`src/rtl/rr_bus_arbiter_if.sv`:
```
// Handshake bundle between the bus requesters and the round-robin arbiter.
// Named bus_release because release is a reserved word in SystemVerilog.
interface rr_bus_arbiter_if;
    logic [7:0] req;
    logic       bus_release;
    logic [2:0] grant_idx;
    logic       grant_en;
    logic [7:0] grant_onehot;
    logic       busy;
    logic       timeout;

    // arbiter side drives the grant outputs
    modport master (
        input  req, bus_release,
        output grant_idx, grant_en, grant_onehot, busy, timeout
    );

    // requester side drives req/bus_release and observes the grant
    modport slave (
        output req, bus_release,
        input  grant_idx, grant_en, grant_onehot, busy, timeout
    );
endinterface

```
`src/rtl/rr_bus_arbiter.sv`:
```
// Round-robin 8-way system bus arbiter with one-hot bus-drive select.
// Optional ARB_TIMEOUT_EN: enforces a MAX_HOLD cycle limit per grant and pulses timeout.

// Purpose: 3-to-8 decoder with enable, used for the bus-drive select.
// Latency: combinational.
// Backpressure: none.
module decoder3to8enable (
    input  logic       enable,
    input  logic [2:0] ins,
    output logic [7:0] outs
);
    always_comb begin
        outs = 8'h00;
        if (enable) begin
            outs[ins] = 1'b1;
        end
    end
endmodule

// Purpose: grant the shared bus to one of 8 requesters in round-robin order.
// Latency: request seen in IDLE at edge N -> grant_en high after edge N+1.
// Backpressure: owner keeps the bus until release, request drop or hold limit; other requests wait.
module rr_bus_arbiter #(
    parameter int MAX_HOLD = 15,
    parameter int HOLD_W   = 8
) (
    input  logic             clk,
    input  logic             reset,
    rr_bus_arbiter_if.master bus
);
    typedef enum logic {IDLE, OWN} state_t;

    state_t     state;
    logic [2:0] grant_idx;
    logic       grant_en;
    logic       busy;
    logic       timeout;
    logic [2:0] winner;
    logic [2:0] cand;
    logic       owner_done;
    logic       hold_last;

    // Scan downward so the candidate closest after the last owner wins;
    // k=8 lands on the last owner itself, giving it lowest priority.
    always_comb begin
        winner = grant_idx;
        cand   = grant_idx;
        for (int k = 8; k >= 1; k--) begin
            cand = grant_idx + 3'(k);
            if (bus.req[cand]) begin
                winner = cand;
            end
        end
    end

    assign owner_done = bus.bus_release || !bus.req[grant_idx];

`ifdef ARB_TIMEOUT_EN
    logic [HOLD_W-1:0] hold;
    assign hold_last = (hold == HOLD_W'(MAX_HOLD - 1));
`else
    wire [HOLD_W-1:0] unused_hold_cfg = HOLD_W'(MAX_HOLD);
    assign hold_last = 1'b0;
`endif

    always_ff @(posedge clk or posedge reset) begin
        if (reset) begin
            state     <= IDLE;
            grant_idx <= 3'b111;
            grant_en  <= 1'b0;
            busy      <= 1'b0;
            timeout   <= 1'b0;
`ifdef ARB_TIMEOUT_EN
            hold      <= '0;
`endif
        end else begin
            timeout <= 1'b0;
            case (state)
                IDLE: begin
                    if (|bus.req) begin
                        grant_idx <= winner;
                        grant_en  <= 1'b1;
                        busy      <= 1'b1;
                        state     <= OWN;
`ifdef ARB_TIMEOUT_EN
                        hold      <= '0;
`endif
                    end
                end
                OWN: begin
                    // grant_idx is kept on exit: it is the round-robin pointer
                    if (owner_done || hold_last) begin
                        grant_en <= 1'b0;
                        busy     <= 1'b0;
                        state    <= IDLE;
                        timeout  <= !owner_done && hold_last;
                    end else begin
`ifdef ARB_TIMEOUT_EN
                        hold <= hold + 1'b1;
`endif
                    end
                end
                default: state <= IDLE;
            endcase
        end
    end

    assign bus.grant_idx = grant_idx;
    assign bus.grant_en  = grant_en;
    assign bus.busy      = busy;
    assign bus.timeout   = timeout;

    decoder3to8enable u_dec (
        .enable (grant_en),
        .ins    (grant_idx),
        .outs   (bus.grant_onehot)
    );
endmodule

```
`src/flat_wrapper.sv`:
```
// flat-port wrapper written by rule: the top's interface ports become plain ports
module rr_bus_arbiter_flat 
#(
    parameter int MAX_HOLD = 15,
    parameter int HOLD_W   = 8
)
  (clk, reset, bus_req, bus_bus_release, bus_grant_idx, bus_grant_en, bus_grant_onehot, bus_busy, bus_timeout);
  rr_bus_arbiter_if bus_i ();
  input  logic clk;
  input  logic reset;
  input wire logic [$bits(bus_i.req)-1:0] bus_req;
  input wire logic [$bits(bus_i.bus_release)-1:0] bus_bus_release;
  output wire logic [$bits(bus_i.grant_idx)-1:0] bus_grant_idx;
  output wire logic [$bits(bus_i.grant_en)-1:0] bus_grant_en;
  output wire logic [$bits(bus_i.grant_onehot)-1:0] bus_grant_onehot;
  output wire logic [$bits(bus_i.busy)-1:0] bus_busy;
  output wire logic [$bits(bus_i.timeout)-1:0] bus_timeout;
  assign bus_i.req = bus_req;
  assign bus_i.bus_release = bus_bus_release;
  assign bus_grant_idx = bus_i.grant_idx;
  assign bus_grant_en = bus_i.grant_en;
  assign bus_grant_onehot = bus_i.grant_onehot;
  assign bus_busy = bus_i.busy;
  assign bus_timeout = bus_i.timeout;
  rr_bus_arbiter #(.MAX_HOLD(MAX_HOLD), .HOLD_W(HOLD_W)) u_core (.clk(clk), .reset(reset), .bus(bus_i));
endmodule
```
`config.mk`:
```
export PLATFORM = asap7
export DESIGN_NAME = rr_bus_arbiter_flat
export DESIGN_NICKNAME = d
export VERILOG_FILES = /design/src/rtl/rr_bus_arbiter_if.sv /design/src/rtl/rr_bus_arbiter.sv /design/src/flat_wrapper.sv
export SDC_FILE = /design/constraint.sdc
export NUM_CORES = 1
export LEC_CHECK = 0
export ABC_AREA = 1
export BUFFER_PORTS_ARGS = -buffer_cell BUFx2_ASAP7_75t_R
export CAP_MARGIN = 40
export CORE_ASPECT_RATIO = 1.75
export CORE_MARGIN = 2
export CORE_UTILIZATION = 50
export CORNER = WC
export CTS_BUF_LIST = BUFx8_ASAP7_75t_R
export CTS_CLUSTER_DIAMETER = 50
export DETAILED_ROUTE_END_ITERATION = 8
export GPL_TIMING_DRIVEN = 0
export PLACE_DENSITY = 0.81
export SLEW_MARGIN = 30
export SYNTH_ARGS = -nofsm -noshare
export SYNTH_HDL_FRONTEND = slang
export SYNTH_SLANG_ARGS = --single-unit
export TNS_END_PERCENT = 30
```
`constraint.sdc`:
```
# times in ps, capacitances in fF
create_clock -name clk -period 540 [get_ports clk]
set_clock_uncertainty 20 [all_clocks]
set_input_delay 135 -clock clk [delete_from_list [all_inputs] [get_ports clk]]
set_output_delay 135 -clock clk [all_outputs]
set_load 1 [all_outputs]
```
=== Word level (Yosys, flattened, before mapping) ===
Cells that the tools add are included.

* Word-level logic and storage cells: 61
* Output and inout bits: 14
* Register bits: 5
* Bits of input ports: 11

* Eq/ne operators: 2
* Add/subtract/negate cells: 7
* Bitwise logic cells: 1
* Reduce and logical (&&, ||, !) cells: 7
* Order comparisons: 9
* Muxes and demuxes: 32

{| class="wikitable"
|+ Operators by type and width
! kind !! number
|-
| less-than comparator 3 x 4 -> 1 bit, second input constant || 8
|-
| binary-select mux 1 bit (select 3 bit) || 8
|-
| 2-to-1 mux 3 bit || 7
|-
| 2-to-1 mux 1 bit || 13
|-
| adder 3 bit, second input constant || 4
|-
| 2-to-1 mux 8 bit || 1
|-
| OR reduction 8 bit || 1
|-
| nonzero test 7 bit || 1
|-
| adder 3 x 2 -> 3 bit, second input constant || 2
|-
| one-hot mux 1 bit (2 select lines) || 2
|-
| adder 3 x 1 -> 3 bit, second input constant || 1
|-
| demux 1 bit (select 3 bit) || 1
|-
| greater-or-equal comparator 3 x 1 -> 1 bit, second input constant || 1
|-
| AND reduction 3 bit || 1
|-
| inequality test 2 x 1 -> 1 bit, second input constant || 1
|-
| inequality test 2 bit, second input constant || 1
|-
| AND reduction 2 bit || 1
|-
| logical AND 1 bit || 1
|-
| logical NOT 1 bit || 1
|-
| logical OR 1 bit || 1
|-
| inverter 1 bit || 1
|}

=== Depth between registers and ports, before layout ===
Gate-level depths: netlist of run 1.

* Depth after elaboration: 10
* Mapped depth: 13
* Depth with buffers taken out: 12

=== Cells and area by module ===
From an unflattened synthesis of run 1, not the netlist that was laid out.

* Cell total of the unflattened synthesis: 218
* Area total of the unflattened synthesis: 22.789 µm²

{| class="wikitable"
|+ Modules (own cells, without submodules)
! module !! cells each !! instances !! area each (µm²) !! sequential area each (µm²)
|-
| rr_bus_arbiter || 201 || 1 || 21.126 || 1.895
|-
| decoder3to8enable || 17 || 1 || 1.662 || 0.000
|}

=== Worst setup path after synthesis of run 1 ===
Ideal clock, no wire load.

* Path type: register to register
* Start point: register u_core.grant_idx[0] (netlist: u_core.bus.grant_idx[0])
* End point: register u_core.grant_idx[0] (netlist: u_core.bus.grant_idx[0])
* Stages on the path, launching flop included: 11
* Clock period less this slack: 510.9 ps
* Slack: 29.1 ps
* Data required time: 485.8 ps
* Path buffers: 1
* Data arrival time: 456.7 ps
* Setup time: 34.2 ps
* Path through: DFFASRHQNx1 -> BUFx12f -> XNOR2x2 -> OAI21x1 -> AOI21x1 -> NOR2x2 -> NAND3x2 -> INVx2 -> AOI21x1 -> NAND2x1 -> XOR2x2

* Cells in the longest elaborated chain, start to end: 9
* Elaborated cells on any way between the ends: 30
* Those cells by class: add/sub (7); mux (21); reduce/logical (2)

{| class="wikitable"
|+ RTL lines
! element !! RTL line !! source
|-
| start: declaration || rr_bus_arbiter.sv:34 || <nowiki>logic [2:0] grant_idx;</nowiki>
|-
| start signal: assignment || rr_bus_arbiter.sv:81 || <nowiki>grant_idx <= winner;</nowiki>
|-
| adder 3 bit || rr_bus_arbiter.sv:49 || <nowiki>cand = grant_idx + 3'(k);</nowiki>
|-
| binary-select mux 1 bit (select 3 bit) || rr_bus_arbiter.sv:50 || <nowiki>if (bus.req[cand]) begin</nowiki>
|-
| 2-to-1 mux 1 bit (not written as such) || rr_bus_arbiter.sv:50 ||
|-
| 2-to-1 mux 3 bit (6 in a row) || rr_bus_arbiter.sv:50 ||
|}

Several ways; a longest one is shown, not always the timed one. The select of a mux whose other input is x is not followed.
A chain may end at the register's enable or synchronous reset.

=== Final worst setup path of run 1 ===
Ends and elaborated chain as after synthesis.

==> results of run 1 <==
worst max-delay path, cell delays in order (launching register included):
cell	delay [ps]
DFFASRHQNx1	102
BUFx12f	43
XNOR2x2	71
OAI21x1	37
AOI21x1	37
NOR2x2	30
NAND2x2	27
NOR2x1	23
AOI21x1	31
NAND2x1	22
XOR2x2	51
timing repair:
action | 4_1_cts | 5_1_grt
endpoints found under the hold margin | 0 | 0
setup endpoints to repair | 1 | 1
setup buffers | 2 | 10
resized for setup | 0 | 2
pin swaps | 2 | 7
layout by cell type, fill, tap and decap left out, types with 2 or more instances in the layout:
master	netlist	layout
AND4x1	4	4
BUFx12f	2	2
AOI211x1	3	3
BUFx6f	4	4
NAND2x2	3	3
NOR2x2	5	6
AND3x1	5	5
INVx3	3	3
BUFx8	0	3
BUFx2	3	37
BUFx3	2	3
DFFASRHQNx1	5	5
AND2x2	8	8
AOI21x1	20	20
NAND2x1	24	24
XOR2x2	3	3
NOR2x1	26	25
OA21x2	2	2
AO21x1	7	7
TIEHIx1	1	5
INVx1	14	14
OAI21x1	26	26
INVx2	3	4
cells by family after synthesis:
logic type      after synthesis  share of synthesized area, %
simple gates                 80                          39.5
buf+inv                      31                          12.6
other cells                   2                         0.441
compound gates               58                          33.8
flops                         5                          9.54
xor+xnor                      5                          4.11
sequential cells by signal, summed over array words and instances, names as in the netlist:
name	cells
u_core.bus.grant_en	1
u_core.state	1
u_core.bus.grant_idx	3
worst paths after layout:
check                                                     from  slack (ps)                                  end
hold / removal                                           reset          72               u_core.state$_DFF_PP0_
max in group asynchronous                                reset         380  u_core.bus.grant_idx[0]$_DFFE_PP1P_
setup / recovery           u_core.bus.grant_idx[0]$_DFFE_PP1P_          11  u_core.bus.grant_idx[0]$_DFFE_PP1P_
setup reg to reg           u_core.bus.grant_idx[0]$_DFFE_PP1P_          11  u_core.bus.grant_idx[0]$_DFFE_PP1P_
hold reg to reg                         u_core.state$_DFF_PP0_          86               u_core.state$_DFF_PP0_
min in group clk                        u_core.state$_DFF_PP0_          86               u_core.state$_DFF_PP0_
final cells by class:
class / count / area, µm² / area share [%]
buffer: 11 / 1.50 / 6.01
clock buffer: 3 / 0.525 / 2.10
clock inverter: 1 / 0.0437 / 0.175
inverter: 20 / 1.02 / 4.08
multi-input combinational: 143 / 15.4 / 61.7
sequential: 5 / 1.90 / 7.58
tap: 60 / 1.75 / 7.00
tie: 6 / 0.262 / 1.05
timing repair buffer: 35 / 2.57 / 10.3
layer usage:
layer / track usage (%) / routed length (µm) / part of all wire [%] / vias up
M5: 1.65 / 25 / 5.8 / 0
M3: 12.8 / 265 / 62 / 60
M1: - / - / - / 667
M2: 7.96 / 120 / 28 / 857
M4: 0.899 / 17 / 4.0 / 25
M7: 0 / 0 / 0 / -
M6: 0 / 0 / 0 / 0
through the flow:
step           util [%]  area [µm²]
3_5_place_dp       61.6        23.5
6_report           65.7        25.0
4_1_cts            63.5        24.2
2_1_floorplan         -        20.0
5_1_grt            65.7        25.0
3_3_place_gp       61.6        23.5
==> flow_summary.yaml, run 1 <==
outcome:
  status: "finished, final reports clean"
logic_synthesis:
  yosys-top-cells-count: "NOR2x1 (26), OAI21x1 (26), NAND2x1 (24), AOI21x1 (20), INVx1 (14)"
  synth-seq-cells: 5
  synth_top_area_share_pct: 15.3
  yosys_warnings: 1
  synth_area_leader_cell: "OAI21x1"
  netlist_area_um2: 19.9
  ys.flop_type: "DFFASRHQNx1"
  synth_top_cells_by_area: "OAI21x1 (15%), AOI21x1 (12%), NOR2x1 (11%), NAND2x1 (11%), DFFASRHQNx1 (9.5%)"
  seq_area_frac_synth_pct: 9.54
  avgSynthCellArea_um2: 0.110
  syn_inst: 181
  yosysUniqueCellTypes: 30
  synth-async-reset-ratio_pct: 100
floorplanning:
  die_w_um: 8.76
  dieArea_um2: 108
  core_um2: 38.1
  pin_count: 25
  die_h_um: 12.3
  start_util_pct: 52.2
  num_rows: 30
sta:
  worst_pin_slew_ps: 85.8
  period_minus_slack_ps: 529
  setup_tns_ps: 0
  fmax_mhz: 1890
  setup_viol: 0
  relSlewSlack_pct: 73.2
  rsz0062_at_grt: "yes"
  post-route-period-util_pct: 97.9
  fin_ws_ps: 11.2
  hold_violations: 0
  fin_hold_ws_ps: 72.3
  final-max-slew-violation-count: 0
drt:
  drt_pass1_iterations: 2
  drc: 0
  num_vias: 1609
  ant_nets: 0
  drt-initial-drc-count: 8
  wl_um: 429
  viasPerCell: 5.67
  wl_per_cell_um: 1.51
placed_design:
  io_buffers: 23
  placedCellCount: 268
  dp_slack_ps: -3.04
  hpwlAfterDp_um: 376
  gp_congestion: 0.562
cells_and_area:
  final-instance-count-excl-fill: 284
  num_antenna_cells: 0
  num-fill-cells: 243
  area_delta_synth_final_pct: 25.8
  drive_gt1_share_pct: 36.2
  nets: 236
clock_network:
  clock_latency_ps: 58
  cts_max_path_buffers: 2
  clk_pin_slew_ps: 14
  clkSinkCount: 5
  cts_buffers: 3
  cts-root-buf: "BUFx8"
  cts_hold_buf: 0
  cts_max_level: 1
  cts_tree: "done"
worst_setup_path:
  arrival_ps: 537
  start_kind: "flip-flop"
  r2r_cells: 10
  cp.required_ps: 548
  end_kind: "flip-flop"
  critPathMaxFanout: 10
  crit_type: "reg2reg"
global_routing:
  grt_max_degree: 11
  grt_pass1_wl_um: 713
  grt_pass1_vias: 1534
  track_usage_pct: 4.94
  grt_overflow: 0
run:
  max_cap_viol_count: 0
hold_path:
  min-delay-path-class: "in2async"
Power of run 1 is not shown: default switching activity piles up to over one toggle a cycle in this logic, so the estimate is an artifact.
==> run 2, diff against run 1 <==
==> constraint.sdc (replaced) <==
# times in ps, capacitances in fF
create_clock -name clk -period 570 [get_ports clk]
set_clock_uncertainty 20 [all_clocks]
set_input_delay 142.5 -clock clk [delete_from_list [all_inputs] [get_ports clk]]
set_output_delay 142.5 -clock clk [all_outputs]
set_load 1 [all_outputs]
==> run 2 against run 1 <==
Routed wire length shrank 2.6%. Design area down 3.9%. Maximum frequency decreased by 3.1%. Critical path type unchanged. Critical endpoint unchanged.
==> flow_summary.yaml, run 2 (same netlist as run 1, synthesis figures left out) <==
cells_and_area:
  top_register: "u_core.bus.grant_idx"
  largest_reg_flops: 3
  drive_gt1_share_pct: 31.6
  final_util_pct: 63.1
  num-fill-cells: 257
  final_cell_mix: "OAI21x1 (26), NOR2x1 (26), BUFx2 (26), NAND2x1 (24), AOI21x1 (20)"
  regArea_um2: 1.90
  nets: 224
  num_antenna_cells: 0
  multi_input_area_um2: 15.4
  largest_registers: "u_core.bus.grant_idx: 3 flops, u_core.bus.grant_en: 1 flops, u_core.state: 1 flops"
  area_delta_synth_final_pct: 21.0
  final_cell_area_um2: 24.0
clock_network:
  clock_latency_ps: 58
  cts_buffers: 3
  ctsResizeCount: 0
  cts_max_path_buffers: 2
  cts-root-buf: "BUFx8"
  cts_max_level: 1
  clk_pin_slew_ps: 14
  cts_tree: "done"
  clkSinkCount: 5
  cts_setup_buffers: 0
  cts_hold_buf: 0
worst_setup_path:
  critPathMaxFanout: 10
  end_kind: "flip-flop"
  arrival_ps: 554
  reg2reg_from: "u_core.bus.grant_idx[0]$_DFFE_PP1P_"
  crit_type: "reg2reg"
  cp.required_ps: 578
  start_kind: "flip-flop"
  cp-startpoint: "u_core.bus.grant_idx[0]$_DFFE_PP1P_"
drt:
  wl_um: 418
  num_vias: 1536
  drc: 0
  wl_per_cell_um: 1.54
  drt-initial-drc-count: 11
  ant_nets: 0
  viasPerCell: 5.65
  drt_pass1_iterations: 2
floorplanning:
  pin_count: 25
  core_um2: 38.1
  start_util_pct: 52.2
  die_w_um: 8.76
  num_rows: 30
  dieArea_um2: 108
  die_h_um: 12.3
sta:
  hold_violations: 0
  post-route-period-util_pct: 95.7
  fin_ws_ps: 24.5
  fmax_mhz: 1830
  setup_viol: 0
  relSlewSlack_pct: 72.9
  setup_tns_ps: 0
  final-max-slew-violation-count: 0
  worst_pin_slew_ps: 86.6
  rsz0062_at_grt: "no"
  period_minus_slack_ps: 545
placed_design:
  hpwlAfterDp_um: 376
  dpl-instance-area_um2: 23.5
  dp_slack_ps: 26.1
  io_buffers: 23
  gp_congestion: 0.562
global_routing:
  grt_max_degree: 11
  grt_pass1_wl_um: 708
  grt_pass1_vias: 1526
  track_usage_pct: 4.91
  grt_overflow: 0
hold_path:
  min-delay-path-class: "in2async"
run:
  max_cap_viol_count: 0
outcome:
  status: "finished, final reports clean"
[run 2: changes by cell type in the layout (fill, tap and decap cells not counted), sizes merged]
cell / change
BUF: -12
[run 2: area by class of cell]
class | count | area share, %
clock buffers | 3 | 2.18
well taps | 60 | 7.28
tie cells | 6 | 1.09
plain buffers | 11 | 6.25
multi-input cells | 143 | 64.0
flip-flops and latches | 5 | 7.89
inverters | 20 | 4.19
clock inverters | 1 | 0.182
repair buffers | 23 | 6.98
[run 2: metal layers]
| layer | global-route usage (%) | wire length (µm) | up-vias |
|---|---|---|---|
| M1 | - | - | 644 |
| M2 | 7.86 | 118 | 820 |
| M3 | 12.9 | 260 | 47 |
| M4 | 0.899 | 15 | 25 |
| M5 | 1.58 | 24 | 0 |
| M6 | 0 | 0 | 0 |
| M7 | 0 | 0 | - |
[run 2: path summary, 6_finish.rpt]
check | end | slack, ps | cells after the start
hold reg to reg | u_core.state$_DFF_PP0_ | 86 | 1
setup reg to reg | u_core.bus.grant_idx[0]$_DFFE_PP1P_ | 25 | 10
max in group asynchronous | u_core.bus.grant_idx[0]$_DFFE_PP1P_ | 403 | 2
setup / recovery | u_core.bus.grant_idx[0]$_DFFE_PP1P_ | 25 | 10
hold / removal | u_core.state$_DFF_PP0_ | 80 | 2
min in group clk | u_core.state$_DFF_PP0_ | 86 | 1
[run 2: critical path: stages, from the launching register on]
cell and delay (ps):
DFFASRHQNx1 102, BUFx12f 43, XNOR2x2 76, OAI21x1 31, AOI21x1 44, NOR2x2 42
NAND3x2 30, INVx2 15, AOI21x1 32, NAND2x1 23, XOR2x2 52
[run 2: metrics by stage]
stage	hold WS, ps	cells
2_1_floorplan	75.8	185
3_3_place_gp	82.9	268
3_5_place_dp	84.6	268
4_1_cts	80.1	272
5_1_grt	80.5	272
6_report	80.0	272
Power of run 2 is left out for the same reason.
==> run 3, diff against run 2 <==
--- a/config.mk
+++ b/config.mk
@@ -8,15 +8,18 @@
 export ABC_AREA = 1
 export BUFFER_PORTS_ARGS = -buffer_cell BUFx2_ASAP7_75t_R
 export CAP_MARGIN = 40
+export CELL_PAD_IN_SITES_DETAIL_PLACEMENT = 1
+export CELL_PAD_IN_SITES_GLOBAL_PLACEMENT = 2
 export CORE_ASPECT_RATIO = 1.75
 export CORE_MARGIN = 2
-export CORE_UTILIZATION = 50
+export CORE_UTILIZATION = 36
 export CORNER = WC
 export CTS_BUF_LIST = BUFx8_ASAP7_75t_R
 export CTS_CLUSTER_DIAMETER = 50
 export DETAILED_ROUTE_END_ITERATION = 8
 export GPL_TIMING_DRIVEN = 0
-export PLACE_DENSITY = 0.81
+export PLACE_DENSITY = 0.91
+export RECOVER_POWER = 50
 export SLEW_MARGIN = 30
 export SYNTH_ARGS = -nofsm -noshare
 export SYNTH_HDL_FRONTEND = slang
==> run 3 against run 2 <==
Register-to-register slack hardly changed. Clock-buffer cell count stayed put. Design area is 1.2% higher. Cell count increased by 3.7%. Global-route usage down 0.49 points. Hold slack gained 0.91 ps. Setup slack lost 0.36 ps. First-iteration DRC count is 82% lower. Critical path depth unchanged. Critical endpoint unchanged. Largest cell class unchanged.
==> flow_summary.yaml, run 3 (same netlist as run 1, synthesis figures left out) <==
worst_setup_path:
  path_buf_inv: 2
  crit_chain: "BUFx12f, XNOR2x2, OAI21x1, AOI21x1, NOR2x2, NAND3x2, INVx2, AOI21x1, NAND2x1, XOR2x2"
  slowest_stage: "DFFASRHQNx1"
  r2r_slack_ps: 24
  critPathMaxFanout: 10
  cpMostUsedCell: "AOI21x1"
  arrival_ps: 555
  cp.required_ps: 579
  reg2reg_from: "u_core.bus.grant_idx[0]$_DFFE_PP1P_"
  start_kind: "flip-flop"
  end_kind: "flip-flop"
  crit_type: "reg2reg"
  r2r_cells: 10
  cpPeakStageDelay_ps: 101
  r2r_end: "u_core.bus.grant_idx[0]$_DFFE_PP1P_"
  crit_family: "XOR/XNOR gates"
clock_network:
  cts-root-buf: "BUFx8"
  ctsResizeCount: 0
  clkSinkCount: 5
  cts_buffers: 3
  cts_max_level: 1
  cts_hold_buf: 0
  clk_pin_slew_ps: 14
  clock_latency_ps: 58
  cts_tree: "done"
  cts_max_path_buffers: 2
  cts_setup_buffers: 0
cells_and_area:
  final_cell_area_um2: 24.3
  num_antenna_cells: 0
  drive_gt1_share_pct: 31.6
  nets: 224
  largest_reg_flops: 3
  final_cell_mix: "OAI21x1 (26), NOR2x1 (26), BUFx2 (26), NAND2x1 (24), AOI21x1 (20)"
  largest_registers: "u_core.bus.grant_idx: 3 flops, u_core.bus.grant_en: 1 flops, u_core.state: 1 flops"
  area_delta_synth_final_pct: 22.5
  top_register: "u_core.bus.grant_idx"
sta:
  post-route-period-util_pct: 95.8
  fmax_mhz: 1830
  setup_viol: 0
  rsz0062_at_grt: "no"
  period_minus_slack_ps: 546
  relSlewSlack_pct: 72.1
  setup_tns_ps: 0
  worst_pin_slew_ps: 89.2
  hold_violations: 0
  final-max-slew-violation-count: 0
drt:
  wl_um: 460
  drt_pass1_iterations: 4
  drt-initial-drc-count: 2
  ant_nets: 0
  wl_per_cell_um: 1.63
  num_vias: 1539
  viasPerCell: 5.46
  drc: 0
floorplanning:
  die_h_um: 13.8
  num_rows: 35
  core_um2: 52.6
  pin_count: 25
  die_w_um: 9.61
  dieArea_um2: 133
  start_util_pct: 37.8
placed_design:
  gp_congestion: 0.541
  dpl-instance-area_um2: 23.8
  io_buffers: 23
  hpwlAfterDp_um: 415
global_routing:
  grt_pass1_wl_um: 759
  grt_pass1_vias: 1598
  grt_max_degree: 11
  grt_overflow: 0
  track_usage_pct: 4.43
run:
  max_cap_viol_count: 0
hold_path:
  min-delay-path-class: "in2async"
outcome:
  status: "finished, final reports clean"
run 3: cell counts in the layout (fill, tap and decap cells not counted):
Identical to the previous run, type by type.
run 3: through the flow:
step / cells / hold slack [ps] / setup slack [ps] / utilization [%]
6_report: 282 / 80.9 / 24.1 / 46.3
5_1_grt: 282 / 81.6 / 9.53 / 46.3
4_1_cts: 282 / 81.6 / 22.0 / 46.3
3_5_place_dp: 278 / 86.3 / 20.2 / 45.2
3_3_place_gp: 278 / 84.3 / 23.4 / 45.2
2_1_floorplan: 185 / 75.8 / 59.1 / -
run 3: how the worst max path moves through the flow:
stage                                                   start                                  end  slack (ps)  cells after the start
final                     u_core.bus.grant_idx[0]$_DFFE_PP1P_  u_core.bus.grant_idx[0]$_DFFE_PP1P_          24                     10
after global routing      u_core.bus.grant_idx[0]$_DFFE_PP1P_  u_core.bus.grant_idx[0]$_DFFE_PP1P_          10                     10
after CTS                 u_core.bus.grant_idx[0]$_DFFE_PP1P_  u_core.bus.grant_idx[0]$_DFFE_PP1P_          22                     10
after detailed placement                           bus_req[0]  u_core.bus.grant_idx[0]$_DFFE_PP1P_          20                     12
after global placement                             bus_req[0]  u_core.bus.grant_idx[0]$_DFFE_PP1P_          23                     12
after floorplan           u_core.bus.grant_idx[0]$_DFFE_PP1P_  u_core.bus.grant_idx[0]$_DFFE_PP1P_          59                     10
run 3: per-layer routing:
metal / vias up / wire [µm] / track usage [%]
M1: 643 / - / -
M2: 836 / 135 / 6.90
M3: 36 / 283 / 11.2
M4: 24 / 16 / 1.03
M5: 0 / 24 / 1.67
M6: 0 / 0 / 0
M7: - / 0 / 0
run 3: area by class of cell:
| type | instances | area [µm²] |
|---|---|---|
| Inverter | 20 | 1.01 |
| Tie cell | 6 | 0.262 |
| Multi-Input combinational cell | 143 | 15.4 |
| Clock inverter | 1 | 0.0437 |
| Buffer | 11 | 1.50 |
| Clock buffer | 3 | 0.525 |
| Sequential cell | 5 | 1.90 |
| Timing Repair Buffer | 23 | 1.68 |
| Fill cell | 408 | 28.2 |
| Tap cell | 70 | 2.04 |
Power of run 3 is left out for the same reason.
